### src/rtl/draw_sequencer.sv
// ---------------------------------------------------------------------------
// draw_sequencer
//
// Command-driven pixel scheduler sitting between the Mastermind game FSM and
// the 160x120 VGA adapter. One shape command is accepted at a time, its pixel
// raster is walked row-major at one pixel per cycle, and every pixel is
// presented on registered x/y/colour/plot outputs. A one-cycle done pulse
// follows the last pixel.
//
// Ports
//   clock       in   1  system clock
//   resetn      in   1  synchronous, active-low reset
//   cmd_valid   in   1  command present
//   cmd_ready   out  1  sequencer idle and able to accept a command
//   cmd_shape   in   3  0 big 20x20, 1 medium 10x10, 2 peg row 22x4,
//                       3 erase 110x20, 4 clear 160x120, 5-7 no pixels
//   cmd_x       in   8  shape origin column
//   cmd_y       in   7  shape origin row
//   cmd_colour  in   3  fill colour for shapes 0-2
//   cmd_pegs    in   3  pegs drawn in a peg row (values above 4 clamp to 4)
//   vga_x       out  8  pixel column
//   vga_y       out  7  pixel row
//   vga_colour  out  3  pixel colour
//   vga_plot    out  1  write strobe for the presented pixel
//   busy        out  1  high while drawing and during the done cycle
//   done        out  1  one-cycle completion pulse
// ---------------------------------------------------------------------------
module draw_sequencer #(
  parameter int         SCREEN_W     = 160,
  parameter int         SCREEN_H     = 120,
  parameter logic [2:0] CLEAR_COLOUR = 3'b000
) (
  input  logic       clock,
  input  logic       resetn,
  input  logic       cmd_valid,
  output logic       cmd_ready,
  input  logic [2:0] cmd_shape,
  input  logic [7:0] cmd_x,
  input  logic [6:0] cmd_y,
  input  logic [2:0] cmd_colour,
  input  logic [2:0] cmd_pegs,
  output logic [7:0] vga_x,
  output logic [6:0] vga_y,
  output logic [2:0] vga_colour,
  output logic       vga_plot,
  output logic       busy,
  output logic       done
);

  localparam logic [1:0] S_IDLE = 2'd0;
  localparam logic [1:0] S_DRAW = 2'd1;
  localparam logic [1:0] S_DONE = 2'd2;

  localparam logic [8:0] SCREEN_W_L = 9'(SCREEN_W);
  localparam logic [7:0] SCREEN_H_L = 8'(SCREEN_H);

  // Last column index (width - 1) of each shape.
  function automatic logic [7:0] shape_w_last(input logic [2:0] shape);
    logic [7:0] w;
    case (shape)
      3'd0:    w = 8'd19;
      3'd1:    w = 8'd9;
      3'd2:    w = 8'd21;
      3'd3:    w = 8'd109;
      3'd4:    w = 8'd159;
      default: w = 8'd0;
    endcase
    return w;
  endfunction

  // Last row index (height - 1) of each shape.
  function automatic logic [6:0] shape_h_last(input logic [2:0] shape);
    logic [6:0] h;
    case (shape)
      3'd0:    h = 7'd19;
      3'd1:    h = 7'd9;
      3'd2:    h = 7'd3;
      3'd3:    h = 7'd19;
      3'd4:    h = 7'd119;
      default: h = 7'd0;
    endcase
    return h;
  endfunction

  // Peg-row column mask: pegs start at columns 0, 6, 12 and 18; columns
  // 4,5,10,11,16,17,20,21 are gaps, so the last peg only keeps columns 18-19.
  function automatic logic peg_col_on(input logic [7:0] lx, input logic [2:0] pegs);
    logic [2:0] peg;
    logic       hit;
    if (lx < 8'd4) begin
      hit = 1'b1;
      peg = 3'd0;
    end else if ((lx >= 8'd6) && (lx < 8'd10)) begin
      hit = 1'b1;
      peg = 3'd1;
    end else if ((lx >= 8'd12) && (lx < 8'd16)) begin
      hit = 1'b1;
      peg = 3'd2;
    end else if ((lx >= 8'd18) && (lx < 8'd20)) begin
      hit = 1'b1;
      peg = 3'd3;
    end else begin
      hit = 1'b0;
      peg = 3'd0;
    end
    return hit && (peg < pegs);
  endfunction

  logic [1:0] state_q,      state_d;
  logic [2:0] shape_q,      shape_d;
  logic [7:0] org_x_q,      org_x_d;
  logic [6:0] org_y_q,      org_y_d;
  logic [2:0] colour_q,     colour_d;
  logic [2:0] pegs_q,       pegs_d;
  logic [7:0] w_last_q,     w_last_d;
  logic [6:0] h_last_q,     h_last_d;
  logic [7:0] col_q,        col_d;
  logic [6:0] row_q,        row_d;
  logic [7:0] vga_x_q,      vga_x_d;
  logic [6:0] vga_y_q,      vga_y_d;
  logic [2:0] vga_colour_q, vga_colour_d;
  logic       vga_plot_q,   vga_plot_d;
  logic       ready_q,      ready_d;
  logic       busy_q,       busy_d;
  logic       done_q,       done_d;

  // Incoming command after shape-specific overrides.
  logic [7:0] in_x_s;
  logic [6:0] in_y_s;
  logic [2:0] in_colour_s;
  logic [2:0] in_pegs_s;

  // Source of the pixel being loaded into the output registers.
  logic       present_s;
  logic [2:0] pix_shape_s;
  logic [7:0] pix_x_s;
  logic [6:0] pix_y_s;
  logic [2:0] pix_colour_s;
  logic [2:0] pix_pegs_s;
  logic [8:0] sum_x_s;
  logic [7:0] sum_y_s;
  logic       on_screen_s;
  logic       peg_ok_s;

  // Resolve the command fields as they will be latched at acceptance.
  always_comb begin
    if (cmd_shape == 3'd4) begin
      in_x_s = 8'd0;
      in_y_s = 7'd0;
    end else begin
      in_x_s = cmd_x;
      in_y_s = cmd_y;
    end
    if ((cmd_shape == 3'd3) || (cmd_shape == 3'd4)) begin
      in_colour_s = CLEAR_COLOUR;
    end else begin
      in_colour_s = cmd_colour;
    end
    if (cmd_pegs > 3'd4) begin
      in_pegs_s = 3'd4;
    end else begin
      in_pegs_s = cmd_pegs;
    end
  end

  // Sequencer next-state, raster counters and next output pixel.
  always_comb begin
    state_d      = state_q;
    shape_d      = shape_q;
    org_x_d      = org_x_q;
    org_y_d      = org_y_q;
    colour_d     = colour_q;
    pegs_d       = pegs_q;
    w_last_d     = w_last_q;
    h_last_d     = h_last_q;
    col_d        = col_q;
    row_d        = row_q;
    vga_x_d      = vga_x_q;
    vga_y_d      = vga_y_q;
    vga_colour_d = vga_colour_q;
    vga_plot_d   = 1'b0;
    present_s    = 1'b0;
    pix_shape_s  = shape_q;
    pix_x_s      = org_x_q;
    pix_y_s      = org_y_q;
    pix_colour_s = colour_q;
    pix_pegs_s   = pegs_q;

    case (state_q)
      S_IDLE: begin
        if (cmd_valid) begin
          shape_d  = cmd_shape;
          org_x_d  = in_x_s;
          org_y_d  = in_y_s;
          colour_d = in_colour_s;
          pegs_d   = in_pegs_s;
          w_last_d = shape_w_last(cmd_shape);
          h_last_d = shape_h_last(cmd_shape);
          col_d    = 8'd0;
          row_d    = 7'd0;
          if (cmd_shape <= 3'd4) begin
            // Pixel 0 is loaded on the acceptance edge itself.
            state_d      = S_DRAW;
            present_s    = 1'b1;
            pix_shape_s  = cmd_shape;
            pix_x_s      = in_x_s;
            pix_y_s      = in_y_s;
            pix_colour_s = in_colour_s;
            pix_pegs_s   = in_pegs_s;
          end else begin
            // Shapes with no pixels go straight to the done cycle.
            state_d = S_DONE;
          end
        end else begin
          state_d = S_IDLE;
        end
      end
      S_DRAW: begin
        if ((col_q == w_last_q) && (row_q == h_last_q)) begin
          state_d = S_DONE;
        end else begin
          present_s = 1'b1;
          if (col_q == w_last_q) begin
            col_d = 8'd0;
            row_d = row_q + 7'd1;
          end else begin
            col_d = col_q + 8'd1;
            row_d = row_q;
          end
        end
      end
      S_DONE: begin
        state_d = S_IDLE;
      end
      default: begin
        state_d = S_IDLE;
      end
    endcase

    // Addresses are summed one bit wider so off-screen pixels are detected
    // instead of wrapping back onto the screen.
    sum_x_s     = {1'b0, pix_x_s} + {1'b0, col_d};
    sum_y_s     = {1'b0, pix_y_s} + {1'b0, row_d};
    on_screen_s = (sum_x_s < SCREEN_W_L) && (sum_y_s < SCREEN_H_L);
    if (pix_shape_s == 3'd2) begin
      peg_ok_s = peg_col_on(col_d, pix_pegs_s);
    end else begin
      peg_ok_s = 1'b1;
    end

    if (present_s) begin
      vga_x_d      = sum_x_s[7:0];
      vga_y_d      = sum_y_s[6:0];
      vga_colour_d = pix_colour_s;
      vga_plot_d   = on_screen_s && peg_ok_s;
    end else begin
      vga_plot_d   = 1'b0;
    end

    ready_d = (state_d == S_IDLE);
    busy_d  = (state_d != S_IDLE);
    done_d  = (state_d == S_DONE);
  end

  // State, latched command and output registers with synchronous reset.
  always_ff @(posedge clock) begin
    if (!resetn) begin
      state_q      <= S_IDLE;
      shape_q      <= 3'd0;
      org_x_q      <= 8'd0;
      org_y_q      <= 7'd0;
      colour_q     <= 3'd0;
      pegs_q       <= 3'd0;
      w_last_q     <= 8'd0;
      h_last_q     <= 7'd0;
      col_q        <= 8'd0;
      row_q        <= 7'd0;
      vga_x_q      <= 8'd0;
      vga_y_q      <= 7'd0;
      vga_colour_q <= 3'd0;
      vga_plot_q   <= 1'b0;
      ready_q      <= 1'b1;
      busy_q       <= 1'b0;
      done_q       <= 1'b0;
    end else begin
      state_q      <= state_d;
      shape_q      <= shape_d;
      org_x_q      <= org_x_d;
      org_y_q      <= org_y_d;
      colour_q     <= colour_d;
      pegs_q       <= pegs_d;
      w_last_q     <= w_last_d;
      h_last_q     <= h_last_d;
      col_q        <= col_d;
      row_q        <= row_d;
      vga_x_q      <= vga_x_d;
      vga_y_q      <= vga_y_d;
      vga_colour_q <= vga_colour_d;
      vga_plot_q   <= vga_plot_d;
      ready_q      <= ready_d;
      busy_q       <= busy_d;
      done_q       <= done_d;
    end
  end

  assign cmd_ready  = ready_q;
  assign busy       = busy_q;
  assign done       = done_q;
  assign vga_x      = vga_x_q;
  assign vga_y      = vga_y_q;
  assign vga_colour = vga_colour_q;
  assign vga_plot   = vga_plot_q;

endmodule
### config.mk
export PLATFORM = asap7
export DESIGN_NAME = draw_sequencer
export DESIGN_NICKNAME = d
export VERILOG_FILES = /design/src/rtl/draw_sequencer.sv
export SDC_FILE = /design/constraint.sdc
export NUM_CORES = 1
export LEC_CHECK = 0
export BUFFER_PORTS_ARGS = -buffer_cell BUFx4_ASAP7_75t_R
export CAP_MARGIN = 20
export CORE_MARGIN = 1
export CORE_UTILIZATION = 40
export CORNER = BC
export DETAILED_ROUTE_END_ITERATION = 8
export PLACE_DENSITY = 0.63
export SYNTH_ARGS = -nofsm -noshare
export SYNTH_HDL_FRONTEND = slang
export SYNTH_SLANG_ARGS = --single-unit
### constraint.sdc
# times in ps, capacitances in fF
create_clock -name clock -period 400 [get_ports clock]
set_input_delay 80 -clock clock [delete_from_list [all_inputs] [get_ports clock]]
set_output_delay 80 -clock clock [all_outputs]
set_load 1 [all_outputs]
# Word level (Yosys, flattened, before mapping)
# Index checks and enable logic that the tools add are counted.
[word_totals] regBits=78 latchBits=0 mem_bits_rw=0 rom_bits=0 in_bits=27 out_inout_bits=22 elab_cells=105 mem_count=0
[classes] addsub=4 n_mul=0 n_div=0 magnitude_cmp=12 eq_ne=9 shift=0 muxes=48 n_bitwise=0 n_reduce_logical=15
[ops] op="two-way mux 8 bit" n=7
[ops] op="two-way mux 7 bit" n=7
[ops] op="case mux 8 bit (5 select lines)" n=1
[ops] op="two-way mux 3 bit" n=12
[ops] op="case mux 7 bit (4 select lines)" n=1
[ops] op="less-than comparator 8 x 5 -> 1 bit (second input constant)" n=2
[ops] op="case mux 8 bit (2 select lines)" n=1
[ops] op="two-way mux 2 bit" n=7
[ops] op="case mux 7 bit (2 select lines)" n=1
[ops] op="adder 8 x 8 -> 9 bit" n=1
[ops] op="equality test 3 x 2 -> 1 bit (second input constant)" n=3
[ops] op="less-than comparator 9 x 8 -> 1 bit (second input constant)" n=1
[ops] op="two-way mux 1 bit" n=9
[ops] op="adder 7 x 7 -> 8 bit" n=1
[ops] op="adder 8 x 1 -> 8 bit (second input constant)" n=1
[ops] op="equality test 8 bit" n=1
[ops] op="greater-or-equal comparator 8 x 3 -> 1 bit (second input constant)" n=1
[ops] op="greater-or-equal comparator 8 x 4 -> 1 bit (second input constant)" n=1
[ops] op="greater-or-equal comparator 8 x 5 -> 1 bit (second input constant)" n=1
[ops] op="less-than comparator 8 x 3 -> 1 bit (second input constant)" n=1
[ops] op="less-than comparator 8 x 4 -> 1 bit (second input constant)" n=1
[ops] op="less-than comparator 8 x 7 -> 1 bit (second input constant)" n=1
[ops] op="adder 7 x 1 -> 7 bit (second input constant)" n=1
[ops] op="equality test 7 bit" n=1
[ops] op="16 further kinds" n=24

# Longest topological paths before layout
# Gate-level depths: netlist of the first run.
[logic_depth] depth_word=15 depth_mapped=18 ltp_nobuf=15

# Worst setup path after synthesis of the first run
# No wires, ideal clock.
[synth_path] path_type="in2reg" start="input port cmd_shape[1]" end="register vga_plot_q (netlist: vga_plot)" setup_ps=15.1 t_arrival_ps=434.7 required_time_ps=384.9 slack_ps=-49.8 cell_stages=17 path_buffers=3 cell_sequence="BUFx2 OR2x2 AO21x1 BUFx3 BUFx2 AO32x1 AND3x1 MAJx2 MAJx2 MAJx2 MAJx2 FAx1 XNOR2x2 XNOR2x2 OA31x2 OA211x2 OA31x2"
[synth_via] elab_chain_len=9 word_cells_on_any_way=30 classes_between="2 x add/sub; 4 x order compare; 2 x eq/ne; 18 x mux; 4 x reduce/logical"
[synth_rtl] element="from (decl)" line="37" rtl="input logic [2:0] cmd_shape,"
[synth_rtl] element="parallel branches: the longest is 9 deep, another holds adder 8 x 8 -> 9 bit"
[synth_rtl] element="to (signal assigned)" line="299" rtl="vga_plot_q <= vga_plot_d;"
[synth_rtl] element="to (decl)" line="122" rtl="logic vga_plot_q, vga_plot_d;"
# Parallel ways; which one is timed is not known.
# A chain may end at the register's enable or synchronous reset.

# Final worst setup path of the first run
[layout_path] start="register w_last_q[0]" end="register vga_plot_q (netlist: vga_plot)"
[layout_via] elab_chain_len=15 word_cells_on_any_way=40 classes_between="2 x add/sub; 10 x order compare; 1 x eq/ne; 19 x mux; 8 x reduce/logical"
[layout_rtl] element="from (decl)" line="115" rtl="logic [7:0] w_last_q, w_last_d;"
[layout_rtl] element="from (signal assigned)" line="292" rtl="w_last_q <= w_last_d;"
[layout_rtl] element="equality test 8 bit (*)" line="219, 223"
[layout_rtl] element="two-way mux 8 bit or logical AND 1 bit (tied branches)" line="223, 219"
[layout_rtl] element="two-way mux 8 bit" line="219" rtl="if ((col_q == w_last_q) && (row_q == h_last_q)) begin"
[layout_rtl] element="case mux 8 bit (2 select lines)" line="189" rtl="case (state_q)"
[layout_rtl] element="greater-or-equal comparator 8 x 5 -> 1 bit or less-than comparator 8 x 5 -> 1 bit (tied branches)" line="99" rtl="end else if ((lx >= 8'd18) && (lx < 8'd20)) begin"
[layout_rtl] element="logical AND 1 bit" line="99"
[layout_rtl] element="two-way mux 2 bit" line="99"
[layout_rtl] element="two-way mux 2 bit" line="96" rtl="end else if ((lx >= 8'd12) && (lx < 8'd16)) begin"
[layout_rtl] element="two-way mux 2 bit" line="93" rtl="end else if ((lx >= 8'd6) && (lx < 8'd10)) begin"
[layout_rtl] element="two-way mux 2 bit" line="90" rtl="if (lx < 8'd4) begin"
[layout_rtl] element="two-way mux 3 bit" line="245" rtl="if (pix_shape_s == 3'd2) begin"
[layout_rtl] element="less-than comparator 3 bit" line="106" rtl="return hit && (peg < pegs);"
[layout_rtl] element="logical AND 1 bit" line="106"
[layout_rtl] element="two-way mux 1 bit" line="245"
[layout_rtl] element="logical AND 1 bit" line="255" rtl="vga_plot_d = on_screen_s && peg_ok_s;"
# Every way passes the cells marked *; elsewhere a longest branch is shown, timed or not. The select of a mux whose other input is x is not followed.

==> results of run 1 <==
## metal layers
layer | track usage (%) | wire length, um | vias up
M7 | 0 | 0 | -
M6 | 0 | 0 | 0
M5 | 1.767 | 27 | 0
M4 | 2.599 | 129 | 30
M3 | 17.46 | 778 | 244
M2 | 19.12 | 627 | 2886
M1 | - | - | 2070
## what timing repair did
action                                  4_1_cts  5_1_grt
pin swaps                                    12        7
setup buffers                                 6        4
endpoints found under the setup margin        2        2
## cell usage in the layout (no fill, tap or decap), types with 9 or more instances in the layout
master	synthesis	routed
OA21x2	15	15
NAND2x1	24	24
BUFx3	7	81
MAJx2	9	9
AND3x1	12	12
AO32x1	11	11
OA211x2	23	23
INVx1	73	73
XOR2x2	17	17
DFFHQNx1	72	72
AND4x1	10	10
BUFx4	0	57
AOI22x1	9	9
AO22x1	27	27
AO21x1	35	35
AND2x2	42	42
XNOR2x2	21	21
NOR2x1	30	30
OR3x1	10	10
## worst register-to-register path, stage delays in order, from the launching register on
cell      delay, ps
DFFHQNx1         50
BUFx6f           18
XNOR2x2          24
AND4x1           16
AO211x2          20
BUFx3            14
AO21x1           19
AND3x1           19
MAJx2            22
MAJx2            21
MAJx2            20
MAJx2            22
FAx1             22
XNOR2x2          30
XNOR2x2          22
OA31x2           21
OA211x2          20
OA31x2           21
## synthesized netlist by cell type, drive strengths merged (4+ instances only)
master  number  area (um2)
AO32        11       1.283
FA           5       1.021
NOR2        30       2.624
AND3        12       1.050
AND2        43       3.820
AO22        27       3.543
OAI21        4      0.4666
OR3         10      0.8748
AOI22        9       1.312
OA21        15       1.531
OA211       23       2.683
INV         74       3.251
OAI22        5      0.7290
BUF         37       3.062
AO221        7       1.021
DFFHQN      72       21.00
NAND2       24       2.100
AOI21        5      0.5832
OR2          6      0.5249
XNOR2       22       3.543
AO21        35       3.062
OR4          9      0.9623
AND4        10       1.021
MAJ          9       1.181
XOR2        20       3.251
## metrics by stage
stage | instance area, um2 | hold WS [ps]
final | 83.09 | 36.24
after global placement | 80.06 | 35.52
after floorplan | 68.89 | 34.41
after CTS | 82.74 | 36.04
after detailed placement | 80.06 | 35.84
after global routing | 83.09 | 36.65
## cells by family (layout without fill, tap and decap cells)
family,Yosys count,count (layout),share of synthesized area (%)
and+or+nand+nor,153,153,20.65
AOI/OAI and AO/OA,152,152,26.56
buffers and inverters,111,222,9.180
DFF,72,72,30.53
xor gates and xnor gates,42,42,9.879
adders and majority gates,14,14,3.201
## how the worst min path moves through the flow
stage	cells after the start	start	end	slack (ps)
2_1_floorplan	1	vga_x[0]	vga_x[0]	34
3_3_place_gp	1	vga_x[0]	vga_x[0]	36
3_5_place_dp	1	vga_y[4]	vga_y[4]	36
4_1_cts	1	vga_x[0]	vga_x[0]	36
5_1_grt	1	vga_y[4]	vga_y[4]	37
6_report	1	vga_y[4]	vga_y[4]	36
## flip-flops by register name (all words and copies together), names as in the netlist, 7 cells and up
name      flops
row_q         7
col_q         8
vga_x         8
w_last_q      7
vga_y         7
org_x_q       8
org_y_q       7
## layout make-up
type,instances,area share [%]
well taps,96,3.369
multi-input cells,361,49.90
repair buffers,132,14.95
clock inverters,2,0.2281
inverters,74,3.913
clock buffers,14,2.369
flip-flops and latches,72,25.27
## power by group through the flow
stage	Clock (W)	Sequential (W)	Combinational (W)
final	0.000235	0.000309	0.000240
after global placement	0	0.000319	0.000232
after global routing	0.000246	0.000310	0.000249
after floorplan	0	0.000317	0.000171
after CTS	0.000238	0.000309	0.000238
after detailed placement	0	0.000319	0.000234
==> impl_metrics.csv, run 1 <==
group,metric,value,unit
yosys,synth_nets,576,
cells_and_area,regArea,21.00,um2
setup_path,crit_path_frequent_cell,"MAJx2",
global_routing,grt_first_pass_wirelength,2446,um
clocking,tritoncts,"built",
run,max_cap_viol_count,0,
floorplanning,floorplan.initialDensity,40.61,%
yosys,async_flop_share,0,%
setup_path,crit_family,"adder cells",
sta,finalMaxSlewViolations,0,
route,viasPerCell,6.964,
setup_path,required,441,ps
setup_path,critPathLaunchType,"register",
yosys,ys_warn_count,1,
power_and_ir_drop,p_switching,0.0002303,W
route,dr.pass1.iters,4,
setup_path,critPathSlowestCell,"DFFHQNx1",
yosys,ys_ff_latch,72,
sta,finalHoldViolCount,0,
clocking,path_clk_slew,18,ps
setup_path,rr_startpoint,"w_last_q[0]",
cells_and_area,stdcell_count,751,
sta,setup_ws,-7.151,ps
clocking,htreeDepth,3,
setup_path,worstSetupPathType,"reg2reg",
power_and_ir_drop,p_int,0.0005544,W
power_and_ir_drop,ir_drop,0.002312,V
status,violations,"setup timing",
placement,gp_congestion,0.5550,
sta,setup-tns-final,-7.151,ps
placement,dp_slack,-24.19,ps
cells_and_area,nets,682,
power_and_ir_drop,powerDensity,9446,nW/um2
setup_path,cp.arrival,448,ps
global_routing,grt_max_degree,46,
clocking,cts_resized,0,
placement,placement.io_buffers,48,
sta,worst_pin_slew,83.17,ps
setup_path,cpPeakStageDelay,50,ps
yosys,avgSynthCellArea,0.1264,um2
min_path,min_path_type,"reg2reg",
floorplanning,core-area,169.4,um2
floorplanning,die_h,15.11,um
sta,grt_setup_unrepaired,"true",
setup_path,timing.reg2reg.worst_path_depth,17,
yosys,syn_inst,544,
placement,place_inst,725,
setup_path,crit_path_max_fanout,3,
route,drtIter0Drc,111,
yosys,ys_types,42,
cells_and_area,antennaDiodeCount,0,
cells_and_area,nFillCells,873,
clocking,root_buffer,"BUFx4",
global_routing,grt_pass1_vias,4878,
global_routing,overflow,0,
yosys,synth-main-ff-cell,"DFFHQNx1",
cells_and_area,syn_to_final_growth,20.82,%
clocking,clk_latency,48,ps
setup_path,reg2reg_slack,-7,ps
floorplanning,die_w,15.11,um
yosys,yosysSeqAreaShare,30.53,%
sta,period_share,101.8,%
route,drc,0,
sta,max-slew-margin-rel,74.01,%
cells_and_area,utilization,49.06,%
placement,dp_hpwl,1209,um
route,drt-wirelength-per-cell,2.081,um
power_and_ir_drop,swShare,29.35,%
floorplanning,ios,49,
setup_path,crit_path_cell_trace,"BUFx6f -> XNOR2x2 -> AND4x1 -> AO211x2 -> BUFx3 -> AO21x1 -> AND3x1 -> MAJx2 -> MAJx2 -> MAJx2 -> MAJx2 -> FAx1 -> XNOR2x2 -> XNOR2x2 -> OA31x2 -> OA211x2 -> OA31x2",
yosys,synth_area,68.77,um2
floorplanning,die_area,228.4,um2
route,final_antenna_net_count,0,
route,wirelength,1563,um
route,num_vias,5230,
clocking,cts_buffers,9,
power_and_ir_drop,p_total,0.0007848,W
clocking,clk_path_buf_depth,2,
power_and_ir_drop,power_leakage,58.23,nW
setup_path,r2r-end,"vga_plot",
sta,period_needed,407.2,ps
status,run_status,"complete, but fails checks",
cells_and_area,multi_input_area,41.47,um2
power_and_ir_drop,p_seq_share,39.4,%
setup_path,cp_num_buf_inv,2,
floorplanning,num_rows,48,
setup_path,worstSetupEndpointType,"register",
power_and_ir_drop,pwr-share-clk,30.0,%
setup_path,worstSetupEndpoint,"vga_plot",
clocking,holdBufCountCts,0,
setup_path,path_depth,17,
setup_path,startpoint,"w_last_q[0]",
power_and_ir_drop,comb_power_share,30.6,%
sta,skew,2.647,ps
clocking,cts.sinks,72,
global_routing,track_usage,8.470,%
sta,setup_violations,1,
sta,fmax,2.456,GHz
cells_and_area,drive_above_1_share,44.73,%
(Power assumes the default switching activity.)
==> run 2, diff against run 1 <==
--- a/config.mk
+++ b/config.mk
@@ -11,7 +11,7 @@
 export CORE_UTILIZATION = 40
 export CORNER = BC
 export DETAILED_ROUTE_END_ITERATION = 8
-export PLACE_DENSITY = 0.63
+export PLACE_DENSITY = 0.6
 export SYNTH_ARGS = -nofsm -noshare
 export SYNTH_HDL_FRONTEND = slang
 export SYNTH_SLANG_ARGS = --single-unit
==> constraint.sdc (replaced) <==
# times in ps, capacitances in fF
create_clock -name clock -period 490 [get_ports clock]
set_input_delay 98 -clock clock [delete_from_list [all_inputs] [get_ports clock]]
set_output_delay 98 -clock clock [all_outputs]
set_load 1 [all_outputs]
==> run 2 against run 1 <==
Effect of this change: cell count fell by 9.1%; the run now ends clean; wire length fell by 3.2%; fmax fell by 8.8%; critical endpoint unchanged; global-route usage fell by 0.29 points; clock skew rose by 0.49 ps; die area did not move; worst hold slack got worse by 0.27 ps; largest cell class unchanged; core utilization fell by 3.3 points; flip-flop and latch count did not move.
==> impl_metrics.csv, run 2 (synthesized netlist as in run 1, its figures left out) <==
group,metric,value,unit
status,run_status,"finished clean",
power_and_ir_drop,ir_drop,0.002616,V
setup_path,crit_path_frequent_cell,"MAJx2",
setup_path,crit_path_max_fanout,8,
clocking,holdBufCountCts,0,
cells_and_area,nFillCells,856,
sta,holdWs,35.97,ps
clocking,post-cts-setup-buffers,0,
sta,max-slew-margin-rel,68.54,%
route,num_vias,5034,
placement,placement.io_buffers,48,
global_routing,grt_pass1_vias,4641,
global_routing,track_usage,8.179,%
sta,setup-tns-final,0,ps
setup_path,required,532,ps
power_and_ir_drop,powerDensity,8216,nW/um2
floorplanning,die_area,228.4,um2
clocking,tritoncts,"built",
global_routing,grt_first_pass_wirelength,2359,um
sta,period_needed,446.5,ps
sta,setup_violations,0,
sta,fmax,2.240,GHz
clocking,cts_resized,0,
route,wirelength,1513,um
clocking,path_clk_slew,20,ps
floorplanning,die_w,15.11,um
clocking,clk_latency,49,ps
cells_and_area,multi_input_area,41.47,um2
cells_and_area,mostFrequentLayoutCells,"INVx1, DFFHQNx1, BUFx4",
setup_path,crit_family,"compound AO/OA/AOI/OAI gates",
setup_path,critPathSlowestCell,"DFFHQNx1",
setup_path,cp_num_buf_inv,0,
route,drc,0,
clocking,htreeDepth,3,
route,final_antenna_net_count,0,
setup_path,critPathLaunchType,"register",
sta,worst_pin_slew,100.7,ps
floorplanning,die_h,15.11,um
sta,grt_setup_unrepaired,"false",
floorplanning,core-area,169.4,um2
min_path,min_path_type,"reg2reg",
setup_path,worstSetupEndpointType,"register",
clocking,root_buffer,"BUFx4",
setup_path,crit_path_cell_trace,"XOR2x1 -> OR4x2 -> AO211x2 -> OR3x1 -> OA211x2 -> AO21x1 -> MAJx2 -> MAJx2 -> MAJx2 -> FAx1 -> XNOR2x2 -> XNOR2x2 -> OA31x2 -> OA211x2 -> OA31x2",
route,drtIter0Drc,85,
sta,period_share,91.12,%
route,drt-wirelength-per-cell,2.215,um
setup_path,worstSetupPathType,"reg2reg",
clocking,cts_buffers,9,
cells_and_area,antennaDiodeCount,0,
cells_and_area,layout_commonest_cell,"INVx1",
cells_and_area,drive_above_1_share,38.33,%
cells_and_area,regArea,21.00,um2
setup_path,cpPeakStageDelay,60,ps
cells_and_area,syn_to_final_growth,12.66,%
cells_and_area,nets,614,
placement,gp_congestion,0.5604,
cells_and_area,fin_area,77.48,um2
floorplanning,floorplan.initialDensity,40.61,%
placement,dp_hpwl,1155,um
setup_path,cp.arrival,488,ps
power_and_ir_drop,power_leakage,50.83,nW
clocking,clk_path_buf_depth,2,
run,max_cap_viol_count,0,
floorplanning,num_rows,48,
route,dr.pass1.iters,4,
sta,skew,3.135,ps
placement,placed_cell_area,74.81,um2
route,viasPerCell,7.370,
global_routing,grt_max_degree,46,
sta,finalHoldViolCount,0,
global_routing,overflow,0,
sta,finalMaxSlewViolations,0,
clocking,cts.sinks,72,
floorplanning,ios,49,
[run 2: cell count changes in the layout (fill, tap and decap cells not counted), sizes merged]
cell     change
CKINVDC      +1
BUF         -70
INV          +1
[run 2: worst register-to-register path, stage by stage (launching register included)]
cell,delay (ps)
DFFHQNx1,60
XOR2x1,27
OR4x2,39
AO211x2,30
OR3x1,30
OA211x2,25
AO21x1,24
MAJx2,26
MAJx2,19
MAJx2,22
FAx1,23
XNOR2x2,30
XNOR2x2,22
OA31x2,22
OA211x2,19
OA31x2,21
[run 2: worst paths after layout]
| path | startpoint | to | slack, ps | depth (start not counted) |
|---|---|---|---|---|
| min reg2reg | vga_y[4] | vga_y[4] | 36 | 1 |
| max | col_q[1] | vga_plot | 43 | 15 |
| min | vga_y[4] | vga_y[4] | 36 | 1 |
| max reg2reg | col_q[1] | vga_plot | 43 | 15 |
[run 2: layer usage]
metal	track usage (%)	routed length, um	share of wire [%]	up-vias
M5	1.587	27	1.8	0
M1	-	-	-	1937
M3	16.17	733	48	283
M2	19.08	623	41	2781
M7	0	0	0	-
M6	0	0	0	0
M4	2.841	129	8.5	33
[run 2: report_power, final]
| group | total [W] | leakage, nW | internal (W) | switching, W |
|---|---|---|---|---|
| registers | 0.000252 | 11.7 | 0.000242 | 0.0000103 |
| clock network | 0.000214 | 2.18 | 0.000119 | 0.0000955 |
| logic | 0.000170 | 36.9 | 0.0000835 | 0.0000866 |
[run 2: cell type report]
type	instances	area share, %
sequential	72	27.10
multi-input combinational	361	53.52
clock buffer	12	2.616
clock inverter	4	0.8280
tap	96	3.613
inverter	74	4.196
timing repair buffer	64	8.129
[run 2: per-stage QoR]
step                      setup slack (ps)  power (W)  cells  util, %
after global placement               25.12  0.0004295    667    44.17
after floorplan                      22.18  0.0003976    544        -
after global routing                 33.84  0.0006531    683    45.75
final                                43.49  0.0006366    683    45.75
after CTS                            44.92  0.0006383    683    45.75
after detailed placement             18.53  0.0004301    667    44.17
==> run 3, diff against run 2 <==
--- a/config.mk
+++ b/config.mk
@@ -5,6 +5,7 @@
 export SDC_FILE = /design/constraint.sdc
 export NUM_CORES = 1
 export LEC_CHECK = 0
+export ABC_AREA = 1
 export BUFFER_PORTS_ARGS = -buffer_cell BUFx4_ASAP7_75t_R
 export CAP_MARGIN = 20
 export CORE_MARGIN = 1
==> run 3 against run 2 <==
Effect of this change: sequential power rose by 2%; flip-flop and latch count did not move; area after synthesis grew 4.4%; power up 4.3%; first-iteration DRC count is 5.9% lower; clock skew about the same; clock power down 3%; global-route usage down 0.26 points; fmax is 11% higher; worst hold slack got worse by 1.4 ps; critical path depth is 5 higher; critical endpoint unchanged; largest cell class unchanged; highest routed layer unchanged.
==> impl_metrics.csv, run 3 <==
group,metric,value,unit
yosys,ys_ff_latch,72,
cells_and_area,stdcell_count,744,
cells_and_area,nFillCells,902,
setup_path,rr_startpoint,"w_last_q[7]",
sta,setup_ws,85.97,ps
min_path,whs_endpoint,"vga_x[1]",
sta,skew,3.108,ps
clocking,path_clk_slew,18,ps
sta,setup-tns-final,0,ps
global_routing,grt_first_pass_wirelength,2420,um
yosys,synth_commonest_cells,"INVx1, DFFHQNx1, NAND2x1, NOR2x1, AO21x1",
yosys,yosysMostFrequentCell,"INVx1",
floorplanning,die_h,15.40,um
yosys,yosys.area.top_type,"DFFHQNx1",
global_routing,track_usage,7.917,%
yosys,syn_inst,602,
cells_and_area,mostFrequentLayoutCells,"INVx1, DFFHQNx1, NAND2x1",
route,drt-m2-wl,601,um
route,drt-wirelength-per-cell,2.042,um
clocking,cts.sinks,72,
cells_and_area,syn_to_final_growth,11.74,%
clocking,post-cts-setup-buffers,0,
clocking,tritoncts,"built",
clocking,cts_resized,0,
yosys,synth_top_area_share,29.24,%
global_routing,grt_max_degree,42,
global_routing,grt_pass1_vias,4809,
status,run_status,"finished clean",
floorplanning,ios,49,
route,wl_m3,777,um
yosys,ys_warn_count,1,
floorplanning,die_w,15.40,um
route,final_antenna_net_count,0,
route,dr.pass1.iters,2,
floorplanning,floorplan.initialDensity,40.68,%
route,wl_m4,97,um
yosys,synth-main-ff-cell,"DFFHQNx1",
clocking,clk_path_buf_depth,2,
min_path,min_path_type,"reg2reg",
sta,period_needed,404.0,ps
placement,placement.io_buffers,48,
cells_and_area,nets,673,
route,num_vias,5114,
global_routing,overflow,0,
sta,setup_violations,0,
setup_path,worstSetupEndpointType,"register",
placement,placed_cell_area,77.86,um2
power_and_ir_drop,powerDensity,8275,nW/um2
cells_and_area,antennaDiodeCount,0,
sta,max-slew-margin-rel,62.52,%
setup_path,reg2reg_slack,86,ps
setup_path,required,529,ps
cells_and_area,layout_commonest_cell,"INVx1",
cells_and_area,fin_area,80.22,um2
route,viasPerCell,6.874,
yosys,yosysSeqAreaShare,29.24,%
yosys,synth_nets,634,
power_and_ir_drop,power_leakage,50.39,nW
route,wirelength,1519,um
run,max_cap_viol_count,0,
yosys,async_flop_share,0,%
setup_path,cp.arrival,443,ps
clocking,htreeDepth,3,
sta,finalHoldViolCount,0,
sta,worst_pin_slew,119.9,ps
route,drc,0,
setup_path,r2r-end,"vga_plot",
sta,grt_setup_unrepaired,"false",
placement,place_inst,728,
floorplanning,num_rows,49,
yosys,ys_types,38,
setup_path,critPathLaunchType,"register",
cells_and_area,drive_above_1_share,27.09,%
clocking,root_buffer,"BUFx4",
clocking,clk_latency,49,ps
setup_path,timing.reg2reg.worst_path_depth,20,
cells_and_area,utilization,45.46,%
placement,dp_slack,38.07,ps
min_path,hold_depth,1,
sta,fmax,2.475,GHz
placement,gp_congestion,0.5569,
setup_path,worstSetupPathType,"reg2reg",
power_and_ir_drop,ir_drop,0.002072,V
route,drtIter0Drc,80,
clocking,cts_buffers,9,
sta,finalMaxSlewViolations,0,
min_path,hp-start,"vga_x[1]",
setup_path,crit_path_max_fanout,7,
sta,period_share,82.46,%
yosys,avgSynthCellArea,0.1193,um2
yosys,synth_area,71.79,um2
floorplanning,die_area,237.1,um2
placement,dp_hpwl,1167,um
clocking,holdBufCountCts,0,
floorplanning,core-area,176.5,um2
yosys,synth_area_leaders,"DFFHQNx1, NAND2x1, INVx1",
-- run 3: changes by cell type after synthesis, sizes merged, moves of 9 or more --
cell	before	now
AND2	43	26
BUF	37	26
NAND2	24	69
AND4	10	1
NOR2	30	57
AO22	27	9
INV	74	111
AOI21	5	28
OAI21	4	28
-- run 3: per-layer routing --
metal / track usage, % / vias to the layer above / share of wire [%]
M7: 0 / - / 0
M6: 0 / 0 / 0
M5: 2.372 / 0 / 2.8
M4: 1.744 / 44 / 6.4
M3: 16.62 / 267 / 51
M2: 17.55 / 2789 / 40
M1: - / 2014 / -
-- run 3: stage by stage --
| step | total power [W] | hold WS [ps] |
|---|---|---|
| final | 0.0006638 | 34.53 |
| after global routing | 0.0006825 | 35.93 |
| after CTS | 0.0006666 | 34.88 |
| after detailed placement | 0.0004647 | 34.80 |
| after global placement | 0.0004640 | 34.34 |
| after floorplan | 0.0004299 | 33.31 |
-- run 3: cell families after synthesis --
group                    after synthesis  share of synthesized area [%]
AO/OA/AOI/OAI                        166                          26.04
buffers and inverters                137                          9.931
flip-flops                            72                          29.24
AND/OR/NAND/NOR                      188                          25.73
adder cells (fa/ha/maj)                7                          1.787
XOR/XNOR                              32                          7.271
-- run 3: where the power goes --
part	switching, W	internal (W)
Combinational	0.000117	0.0000825
Sequential	0.0000108	0.000247
Clock	0.0000858	0.000121
Total	0.000214	0.000450
-- run 3: how the worst max path moves through the flow --
| stage | end | depth (start not counted) | slack [ps] | from |
|---|---|---|---|---|
| global route | vga_plot | 20 | 66 | w_last_q[7] |
| detailed placement | vga_plot | 20 | 38 | cmd_valid |
| CTS | vga_plot | 20 | 88 | w_last_q[7] |
| finish | vga_plot | 20 | 86 | w_last_q[7] |
| floorplan | vga_plot | 20 | 81 | cmd_shape[1] |
| global placement | vga_plot | 20 | 46 | cmd_valid |
-- run 3: layout make-up --
| cell class | instances | area, um2 | area share, % |
|---|---|---|---|
| clock buffer | 14 | 2.216 | 2.763 |
| clock inverter | 2 | 0.1458 | 0.1818 |
| inverter | 111 | 4.913 | 6.125 |
| multi-input combinational | 393 | 43.67 | 54.43 |
| sequential | 72 | 21.00 | 26.17 |
| tap | 98 | 2.858 | 3.562 |
| timing repair buffer | 54 | 5.424 | 6.761 |
-- run 3: worst max-delay path, stage by stage, from the launching register on --
cell,delay (ps)
DFFHQNx1,61
XNOR2x1,25
NAND2x1,16
NOR2x2,12
NAND2x2,21
NOR2x1,24
NAND2x1,19
NOR2x1,15
XOR2x2,28
NAND2x1,8
OAI21x1,11
INVx1,10
MAJx2,24
OAI21x1,14
FAx1,39
INVx1,13
NAND2x1,12
AOI21x1,11
OAI21x1,9
NAND2x1,9
AOI21x1,10
